==> config.mk <==
export PLATFORM = asap7
export DESIGN_NAME = gshare_btb_predictor
export DESIGN_NICKNAME = d
export VERILOG_FILES = /design/src/rtl/bp_pkg.sv /design/src/rtl/sat_counter_table.sv /design/src/rtl/gshare_btb_predictor.sv
export SDC_FILE = /design/constraint.sdc
export NUM_CORES = 2
export LEC_CHECK = 0
export BUFFER_PORTS_ARGS = -buffer_cell BUFx2_ASAP7_75t_R
export CAP_MARGIN = 30
export CELL_PAD_IN_SITES_DETAIL_PLACEMENT = 1
export CELL_PAD_IN_SITES_GLOBAL_PLACEMENT = 1
export CORE_MARGIN = 1
export CORE_UTILIZATION = 52
export CORNER = TC
export CTS_CLUSTER_DIAMETER = 5
export DETAILED_ROUTE_END_ITERATION = 10
export HOLD_SLACK_MARGIN = 15.0
export PLACE_DENSITY = 0.87
export SLEW_MARGIN = 15
export SYNTH_ARGS = -nofsm -noshare
export SYNTH_HDL_FRONTEND = slang
export SYNTH_SLANG_ARGS = --single-unit
export TNS_END_PERCENT = 5
==> constraint.sdc <==
# times in ps, capacitances in fF
create_clock -name clk -period 3620 [get_ports clk]
set_input_delay 362 -clock clk [delete_from_list [all_inputs] [get_ports clk]]
set_output_delay 362 -clock clk [all_outputs]
set_load 1 [all_outputs]
==> src/rtl/bp_pkg.sv <==
// Shared branch-predictor definitions: 2-bit counter encoding, the counter
// step function and the gshare PHT index function.
package bp_pkg;

    typedef enum logic [1:0] {
        CTR_SN = 2'b00,
        CTR_WN = 2'b01,
        CTR_WT = 2'b10,
        CTR_ST = 2'b11
    } ctr_t;

    // gshare index at full width; callers size-cast down to their table width
    function automatic logic [31:0] pht_index(input logic [31:0] pc,
                                              input logic [31:0] ghr,
                                              input int unsigned idx_bits);
        logic [31:0] mask;
        mask = (32'd1 << idx_bits) - 32'd1;
        return ((pc >> 2) ^ ghr) & mask;
    endfunction

    function automatic ctr_t ctr_next(input ctr_t c, input logic taken);
        ctr_t n;
        n = c;
        case (c)
            CTR_SN:  n = taken ? CTR_WN : CTR_SN;
            CTR_WN:  n = taken ? CTR_WT : CTR_SN;
            CTR_WT:  n = taken ? CTR_ST : CTR_WN;
            CTR_ST:  n = taken ? CTR_ST : CTR_WT;
            default: n = c;
        endcase
        return n;
    endfunction

endpackage

==> src/rtl/sat_counter_table.sv <==
// Table of 2-bit saturating counters: combinational read port, one
// registered update port, all counters reset to weakly-not-taken.
module sat_counter_table
    import bp_pkg::*;
#(
    parameter int IDX_W = 6
) (
    input  logic             clk,
    input  logic             reset,
    input  logic [IDX_W-1:0] rd_idx,
    output ctr_t             rd_ctr,
    input  logic             upd_en,
    input  logic [IDX_W-1:0] upd_idx,
    input  logic             upd_taken
);
    localparam int DEPTH = 1 << IDX_W;

    ctr_t tbl [DEPTH];

    // Read sees pre-edge contents, so a same-cycle update is not forwarded
    assign rd_ctr = tbl[rd_idx];

    always_ff @(posedge clk or posedge reset) begin
        if (reset) begin
            for (int i = 0; i < DEPTH; i++) tbl[i] <= CTR_WN;
        end else if (upd_en) begin
            tbl[upd_idx] <= ctr_next(tbl[upd_idx], upd_taken);
        end
    end

endmodule

==> src/rtl/gshare_btb_predictor.sv <==
// Fetch-stage predictor: fully associative BTB for targets plus a gshare
// PHT for direction, with non-speculative global history updated at EXEC.
module gshare_btb_predictor
    import bp_pkg::*;
#(
    parameter int ENTRIES   = 8,
    parameter int HIST_BITS = 4,
    parameter int PHT_BITS  = 6
) (
    input  logic                 clk,
    input  logic                 reset,
    input  logic                 f_valid,
    input  logic [31:0]          f_pc,
    output logic [31:0]          f_predict_addr,
    output logic                 f_predict_valid,
    output logic                 f_hit,
    output logic [HIST_BITS-1:0] f_ghr,
    input  logic                 d_is_branch,
    input  logic [31:0]          d_pc,
    input  logic [31:0]          d_target_addr,
    input  logic                 x_valid,
    input  logic [31:0]          x_pc,
    input  logic                 x_taken,
    input  logic [HIST_BITS-1:0] x_ghr
);
    localparam int PTR_W = (ENTRIES > 1) ? $clog2(ENTRIES) : 1;

    logic [ENTRIES-1:0]       btb_valid;
    logic [ENTRIES-1:0][31:0] btb_tag;
    logic [ENTRIES-1:0][31:0] btb_tgt;
    logic [PTR_W-1:0]         rpl_ptr;
    logic [HIST_BITS-1:0]     ghr;

    logic [ENTRIES-1:0] f_hit_vec;
    logic [ENTRIES-1:0] d_hit_vec;
    logic               f_hit_any;
    logic               d_hit_any;
    logic [31:0]        f_tgt;
    logic [PTR_W-1:0]   d_idx;
    logic [PHT_BITS-1:0] rd_idx;
    logic [PHT_BITS-1:0] upd_idx;
    ctr_t               rd_ctr;

    for (genvar i = 0; i < ENTRIES; i++) begin : g_cmp
        assign f_hit_vec[i] = btb_valid[i] && (btb_tag[i] == f_pc);
        assign d_hit_vec[i] = btb_valid[i] && (btb_tag[i] == d_pc);
    end

    // Tags are unique, so at most one bit of each hit vector is set
    always_comb begin
        f_tgt = '0;
        d_idx = '0;
        for (int i = 0; i < ENTRIES; i++) begin
            if (f_hit_vec[i]) f_tgt = f_tgt | btb_tgt[i];
            if (d_hit_vec[i]) d_idx = PTR_W'(i);
        end
    end

    assign f_hit_any = |f_hit_vec;
    assign d_hit_any = |d_hit_vec;

    assign rd_idx  = PHT_BITS'(pht_index(f_pc, 32'(ghr), PHT_BITS));
    assign upd_idx = PHT_BITS'(pht_index(x_pc, 32'(x_ghr), PHT_BITS));

    sat_counter_table #(.IDX_W(PHT_BITS)) u_pht (
        .clk       (clk),
        .reset     (reset),
        .rd_idx    (rd_idx),
        .rd_ctr    (rd_ctr),
        .upd_en    (x_valid),
        .upd_idx   (upd_idx),
        .upd_taken (x_taken)
    );

    always_ff @(posedge clk or posedge reset) begin
        if (reset) begin
            f_hit           <= 1'b0;
            f_predict_valid <= 1'b0;
            f_predict_addr  <= '0;
            f_ghr           <= '0;
        end else if (f_valid) begin
            f_hit           <= f_hit_any;
            f_predict_valid <= f_hit_any && rd_ctr[1];
            f_predict_addr  <= f_tgt;
            f_ghr           <= ghr;
        end else begin
            f_hit           <= 1'b0;
            f_predict_valid <= 1'b0;
        end
    end

    // Decode retargets an existing entry or allocates round-robin on a miss
    always_ff @(posedge clk or posedge reset) begin
        if (reset) begin
            btb_valid <= '0;
            btb_tag   <= '0;
            btb_tgt   <= '0;
            rpl_ptr   <= '0;
        end else if (d_is_branch) begin
            if (d_hit_any) begin
                btb_tgt[d_idx] <= d_target_addr;
            end else begin
                btb_valid[rpl_ptr] <= 1'b1;
                btb_tag[rpl_ptr]   <= d_pc;
                btb_tgt[rpl_ptr]   <= d_target_addr;
                rpl_ptr <= (rpl_ptr == PTR_W'(ENTRIES - 1)) ? '0 : rpl_ptr + PTR_W'(1);
            end
        end
    end

    always_ff @(posedge clk or posedge reset) begin
        if (reset) begin
            ghr <= '0;
        end else if (x_valid) begin
            ghr <= HIST_BITS'({ghr, x_taken});
        end
    end

endmodule

# Word level (Yosys, flattened, before mapping)
# Cells that the tools add are included.
[totals] register_bits=693 input_bits=138 out_inout_bits=38 elab_cells=195
[op_classes] n_addsub=1 order_cmp=7 n_eq_ne=20 muxes=43 bitwise=13 reduce_logical=24
[op_table] op="$bwmux 256" n=3
[op_table] op="$eq 32x32->1" n=16
[op_table] op="$mux 32" n=10
[op_table] op="$mux 256" n=1
[op_table] op="$or 32x32->32" n=7
[op_table] op="$demux 32 s3" n=2
[op_table] op="$bwmux 128" n=1
[op_table] op="$bmux 2 s6" n=2
[op_table] op="$logic_and 1x1->1" n=20
[op_table] op="$mux 2" n=10
[op_table] op="$reduce_or 8->1" n=2
[op_table] op="$mux 3" n=5
[op_table] op="$ge 7x7->1 const B" n=2
[op_table] op="$not 6->7" n=2
[op_table] op="$demux 2 s6" n=1
[op_table] op="$xor 6x4->6" n=2
[op_table] op="$lt 3x4->1 const B" n=2
[op_table] op="$or 8x8->8" n=1
[op_table] op="$pmux 2 s4" n=1
[op_table] op="$lt 7x1->1 const B" n=1
[op_table] op="$ge 3x1->1 const B" n=2
[op_table] op="$mux 1" n=6
[op_table] op="$eq 2x2->1 const B" n=2
[op_table] op="$add 3x1->3 const B" n=1
[op_table] op="6 further kinds" n=6

# Logic depth before layout (Yosys ltp)
[logic_depth] ltp_word=17 mapped_depth=14

# Modules after synthesis
# Synthesis repeated with hierarchy kept, for this count alone.
[unflattened] hier_cells=4206 area_unflattened_um2=615.553
[modules_own_cells] mod="gshare_btb_predictor" n_inst=1 cells_each=3129 area_each_um2=479.522 seq_area_each_um2=214.180
[modules_own_cells] mod="sat_counter_table" n_inst=1 cells_each=1077 area_each_um2=136.031 seq_area_each_um2=48.522

# Worst setup path before layout
# OpenSTA, ideal clock, no wires.
[synth_timing] path_kind="input to register" from="input d_pc[27]" to="register btb_tag[35] (netlist name)" setup_ps=18.9 t_arrival_ps=733.8 slack_ps=2867.3 path_stages=12 n_path_buf=4 path_cell_list="BUFx3 XNOR2x1 OR4x1 OR5x1 OR5x1 AND2x2 AND5x1 BUFx6f NAND3x1 BUFx3 BUFx3 OA21x2"
[synth_between] elab_chain_cells=5 elab_cells_between_ends=19 cone_classes="eq/ne (8); bitwise (1); reduce/logical (10)"
[synth_lines] item="from (decl)" line="gshare_btb_predictor.sv:19" text="input logic [31:0] d_pc,"
[synth_lines] item="$eq 32x32->1" line="gshare_btb_predictor.sv:46" text="assign d_hit_vec[i] = btb_valid[i] && (btb_tag[i] == d_pc);"
[synth_lines] item="$logic_and 1x1->1" line="gshare_btb_predictor.sv:46"
[synth_lines] item="$reduce_or 8->1 *" line="gshare_btb_predictor.sv:60" text="assign d_hit_any = |d_hit_vec;"
[synth_lines] item="$not 1->1 (no line) *"
[synth_lines] item="$reduce_and 2->1 (no line) *"
[synth_lines] item="to (signal, indexed assignment)" line="gshare_btb_predictor.sv:104" text="btb_tag[rpl_ptr] <= d_pc;"
[synth_lines] item="to (decl)" line="gshare_btb_predictor.sv:29" text="logic [ENTRIES-1:0][31:0] btb_tag;"
# Mark *: on every way between the ends. The rest lies on a longest branch, timed or not.
# A chain may end at the register's enable or synchronous reset.

# Worst setup path in the final report
[layout_timing] from="input d_pc[28]" to="register btb_tgt[103] (netlist name)"
[layout_between] elab_chain_cells=15 elab_cells_between_ends=31 cone_classes="order compare (2); eq/ne (8); mux (11); reduce/logical (10)"
[layout_lines] item="$eq 32x32->1" line="gshare_btb_predictor.sv:46"
[layout_lines] item="$logic_and 1x1->1" line="gshare_btb_predictor.sv:46"
[layout_lines] item="$mux 1" line="gshare_btb_predictor.sv:55" text="if (d_hit_vec[i]) d_idx = PTR_W'(i);"
[layout_lines] item="$mux 2 (2 in a row)" line="gshare_btb_predictor.sv:55"
[layout_lines] item="$mux 3 (4 in a row)" line="gshare_btb_predictor.sv:55"
[layout_lines] item="$lt 3x4->1 (not written as such) / $ge 3x1->1 (equally long branches)" line="gshare_btb_predictor.sv:101" text="btb_tgt[d_idx] <= d_target_addr;"
[layout_lines] item="$logic_and 1x1->1 (not written as such)" line="gshare_btb_predictor.sv:101"
[layout_lines] item="$mux 32 (not written as such)" line="gshare_btb_predictor.sv:101"
[layout_lines] item="$demux 32 s3" line="gshare_btb_predictor.sv:101"
[layout_lines] item="$bwmux 256" line="gshare_btb_predictor.sv:101"
[layout_lines] item="$mux 256 *" line="gshare_btb_predictor.sv:100" text="if (d_hit_any) begin"
[layout_lines] item="to (signal, indexed assignment)" line="gshare_btb_predictor.sv:101"
[layout_lines] item="to (signal, indexed assignment)" line="gshare_btb_predictor.sv:105" text="btb_tgt[rpl_ptr] <= d_target_addr;"
[layout_lines] item="to (decl)" line="gshare_btb_predictor.sv:30" text="logic [ENTRIES-1:0][31:0] btb_tgt;"
# Marks and branches as above.

==> qor.txt <==
Fin. Hold Viols: 0
vias in the first global route: 40,860
Synth Instances: 4,044
full die area: 1290 um^2
Tot GR Track Use: 0.161
worst hold path class: flop to flop
worst endpoint required time: 3717 ps
WS Path Type: primary input to flop
Worst setup EP type: flop
Clock Tree Buf Depth: 3
total negative slack: 0 ps
CTS sink cnt: 693
Final Critical Period: 979 ps
Slew Limit Fails: 0
post-synthesis register bit count: 693
routability cong.: 0.614
final setup vio count: 0
row count: 125
Post-Syn Area per Cell: 0.148 um^2
initial DRC count: 1,560
post-route cell area: 676 um^2
M3 WL: 8850 um
I/O Buffers: 149
Post-synth ARST share: 1.00
CTS Hold Bufs: 0
Clock power frac: 0.301
Die H: 35.9 um
width of the die: 35.9 um
prevailing post-synth register cell: DFFASRHQNx1
Max Cap Viol: 0
M2 Wirelength: 5350 um
Pre-Repair DR Iteration Count: 5
Clock Tree Root: BUFx8
Clock Pin Slew Worst Setup and Hold Paths: 11 ps
Routed Antenna Nets: 0
sequential fraction of the synthesis area: 0.439
Vias/cell: 8.86
final worst path period share: 0.270
H-tree level count: 3
Congestion Overflow GR: 0
R2R Setup Slk: 2902 ps
TritonCTS clock tree: built
Achievable Freq: 1020 MHz
Crit path arrival time: 1076 ps
Power Internal: 0.000832 W
WL/cell: 3.48 um
NetSw: 0.000408 W
area grow syn2layout: 13.0%
Worst-Skew Late Latency: 118 ps
IO Count: 176
DRC errors left: 0
Core Footprint: 1140 um^2
number of distinct library cells after synthesis: 41
measured slew at the worst slew-check pin: 268 ps
Util after Layout: 0.592
combinational share of power: 0.321
CP max FO: 71
Syn Std Cell Area: 599 um^2
HPWL Detailed: 10,700 um
drt total wl: 17,900 um
Post-Place Cell Area: 627 um^2
part of the power in registers: 0.378
status: finished, final reports clean
Via Count: 45,540
Initial Utilization: 0.524
Num CTS Buffers: 111
n_diodes: 0
skew final: 15.7 ps
postcts setup bufs: 0
wire length on M4: 2940 um
pre-CTS WS: 2571 ps
RSZ-0062 raised after global routing: false
Warnings, synthesis: 1
Slew HR: 0.163
Worst VDD drop: 0.723 mV
Leak Pwr: 475 nW
final net count: 4,868
slack of the critical path: 2641 ps
first-pass GRT wire length: 25,500 um
layout cell share with drive strength beyond 1: 0.302
Sw Share: 0.329
post-CTS sizing: 0
pwr dens: 1830 nW/um^2
CP startpoint kind: primary input
largest net degree at the start of global routing: 96
## final cells by class
type	count	area, um^2
clock inverters	62	6.58
flip-flops and latches	693	263
tie cells	693	30.3
inverters	246	10.8
repair buffers	203	17.5
multi-input cells	2782	298
clock buffers	147	40.7
fillers	7739	467
well taps	313	9.13
## through the flow
step	power, W	cells	hold WS [ps]
floorplan	0.000820	4736	55.2
global placement	0.000848	4924	57.2
detailed placement	0.000857	4924	57.2
CTS	0.00123	5133	57.0
global route	0.00127	5139	58.7
finish	0.00124	5139	56.6
## cell usage in the layout, fill, tap and decap left out, types with 17 or more instances in the layout
cell type and count:
DFFASRHQNx1 693, TIEHIx1 693, NAND2x1 446, OA21x2 429, AO21x1 286, NOR2x1 279
INVx1 244, BUFx2 155, AND3x1 141, OAI22x1 128, XNOR2x2 122, XOR2x2 108
BUFx16f 108, OR4x1 105, AO21x2 92, AND2x2 76, OR3x1 76, OA22x2 75
AND4x1 64, AO22x1 58, OA211x2 46, BUFx3 41, OR2x2 33, AO221x1 27
AO33x2 27, OR5x1 26, AOI22x1 25, XNOR2x1 24, BUFx8 22, INVx4 19
INVx3 18, OA222x2 17
## worst max-delay path, cell delays in order
cell and delay [ps]:
BUFx2 69, XNOR2x2 56, OR4x1 38, OR5x1 58, OR5x1 67, AND2x2 31
AND5x1 24, BUFx3 42, NAND2x2 73, BUFx6f 67, NAND2x2 82, AO21x2 48
## Yosys cell counts (10+ instances only)
library cell | instances | area, um^2
NOR2x1 | 279 | 24.4
DFFASRHQNx1 | 693 | 263
OA211x2 | 46 | 5.37
OR4x1 | 105 | 10.7
AO22x1 | 58 | 7.61
BUFx6f | 26 | 3.79
AND3x1 | 141 | 12.3
OA21x2 | 429 | 43.8
BUFx2 | 219 | 16.0
AO33x2 | 27 | 3.94
XNOR2x2 | 122 | 19.6
AND2x2 | 76 | 6.65
AOI22x1 | 25 | 3.65
OA22x2 | 75 | 10.9
OR2x2 | 33 | 2.89
OAI21x1 | 10 | 1.17
XOR2x2 | 108 | 17.3
NAND2x1 | 446 | 39.0
AO21x1 | 290 | 25.4
INVx1 | 246 | 10.8
OR5x1 | 26 | 3.03
AND5x1 | 15 | 1.75
OAI22x1 | 128 | 18.7
XNOR2x1 | 24 | 4.20
AO221x1 | 27 | 3.94
AO21x2 | 88 | 8.98
OA222x2 | 17 | 2.97
AND4x1 | 64 | 6.53
BUFx3 | 69 | 6.04
OR3x1 | 76 | 6.65
AOI21x1 | 14 | 1.63
## logic make-up after synthesis
group | Yosys count | synth area share
buf+inv | 568 | 0.0626
xor+xnor | 254 | 0.0686
fa+ha+maj | 2 | 0.000438
other cells | 1 | 0.0000731
simple gates | 1281 | 0.196
flops | 693 | 0.439
compound gates | 1245 | 0.234
## sequential cells by signal, summed over array words and instances, names as in the netlist
| name | cells |
|---|---|
| f_predict_valid | 1 |
| f_hit | 1 |
| btb_tgt | 256 |
| btb_tag | 256 |
| u_pht.tbl | 128 |
| f_predict_addr | 32 |
| rpl_ptr | 3 |
| btb_valid | 8 |
| f_ghr | 4 |
| ghr | 4 |
## final timing paths
check,end,startpoint,cells past startpoint
setup / recovery,btb_tgt[103],d_pc[28],12
hold / removal,f_predict_addr[18],f_predict_addr[18],1
setup reg to reg,btb_tgt[103],btb_tag[28],11
hold reg to reg,f_predict_addr[18],f_predict_addr[18],1
max in group asynchronous,btb_tag[54],reset,7
min in group asynchronous,f_predict_addr[3],reset,2
## routing by layer
| layer | vias to the layer above | track usage | share of wire |
|---|---|---|---|
| M1 | 14784 | - | - |
| M2 | 25784 | 0.356 | 0.30 |
| M3 | 4308 | 0.333 | 0.49 |
| M4 | 617 | 0.0576 | 0.16 |
| M5 | 43 | 0.0412 | 0.039 |
| M6 | 4 | 0.000382 | 0.0026 |
| M7 | - | 0 | 0.00017 |
## power groups by stage
stage | clock network, W | logic, W | registers (W)
2_1_floorplan | 0 | 0.000360 | 0.000460
3_3_place_gp | 0 | 0.000381 | 0.000467
3_5_place_dp | 0 | 0.000389 | 0.000468
4_1_cts | 0.000373 | 0.000392 | 0.000466
5_1_grt | 0.000383 | 0.000411 | 0.000473
6_report | 0.000373 | 0.000398 | 0.000469
Power figures use the tool's default switching activity.
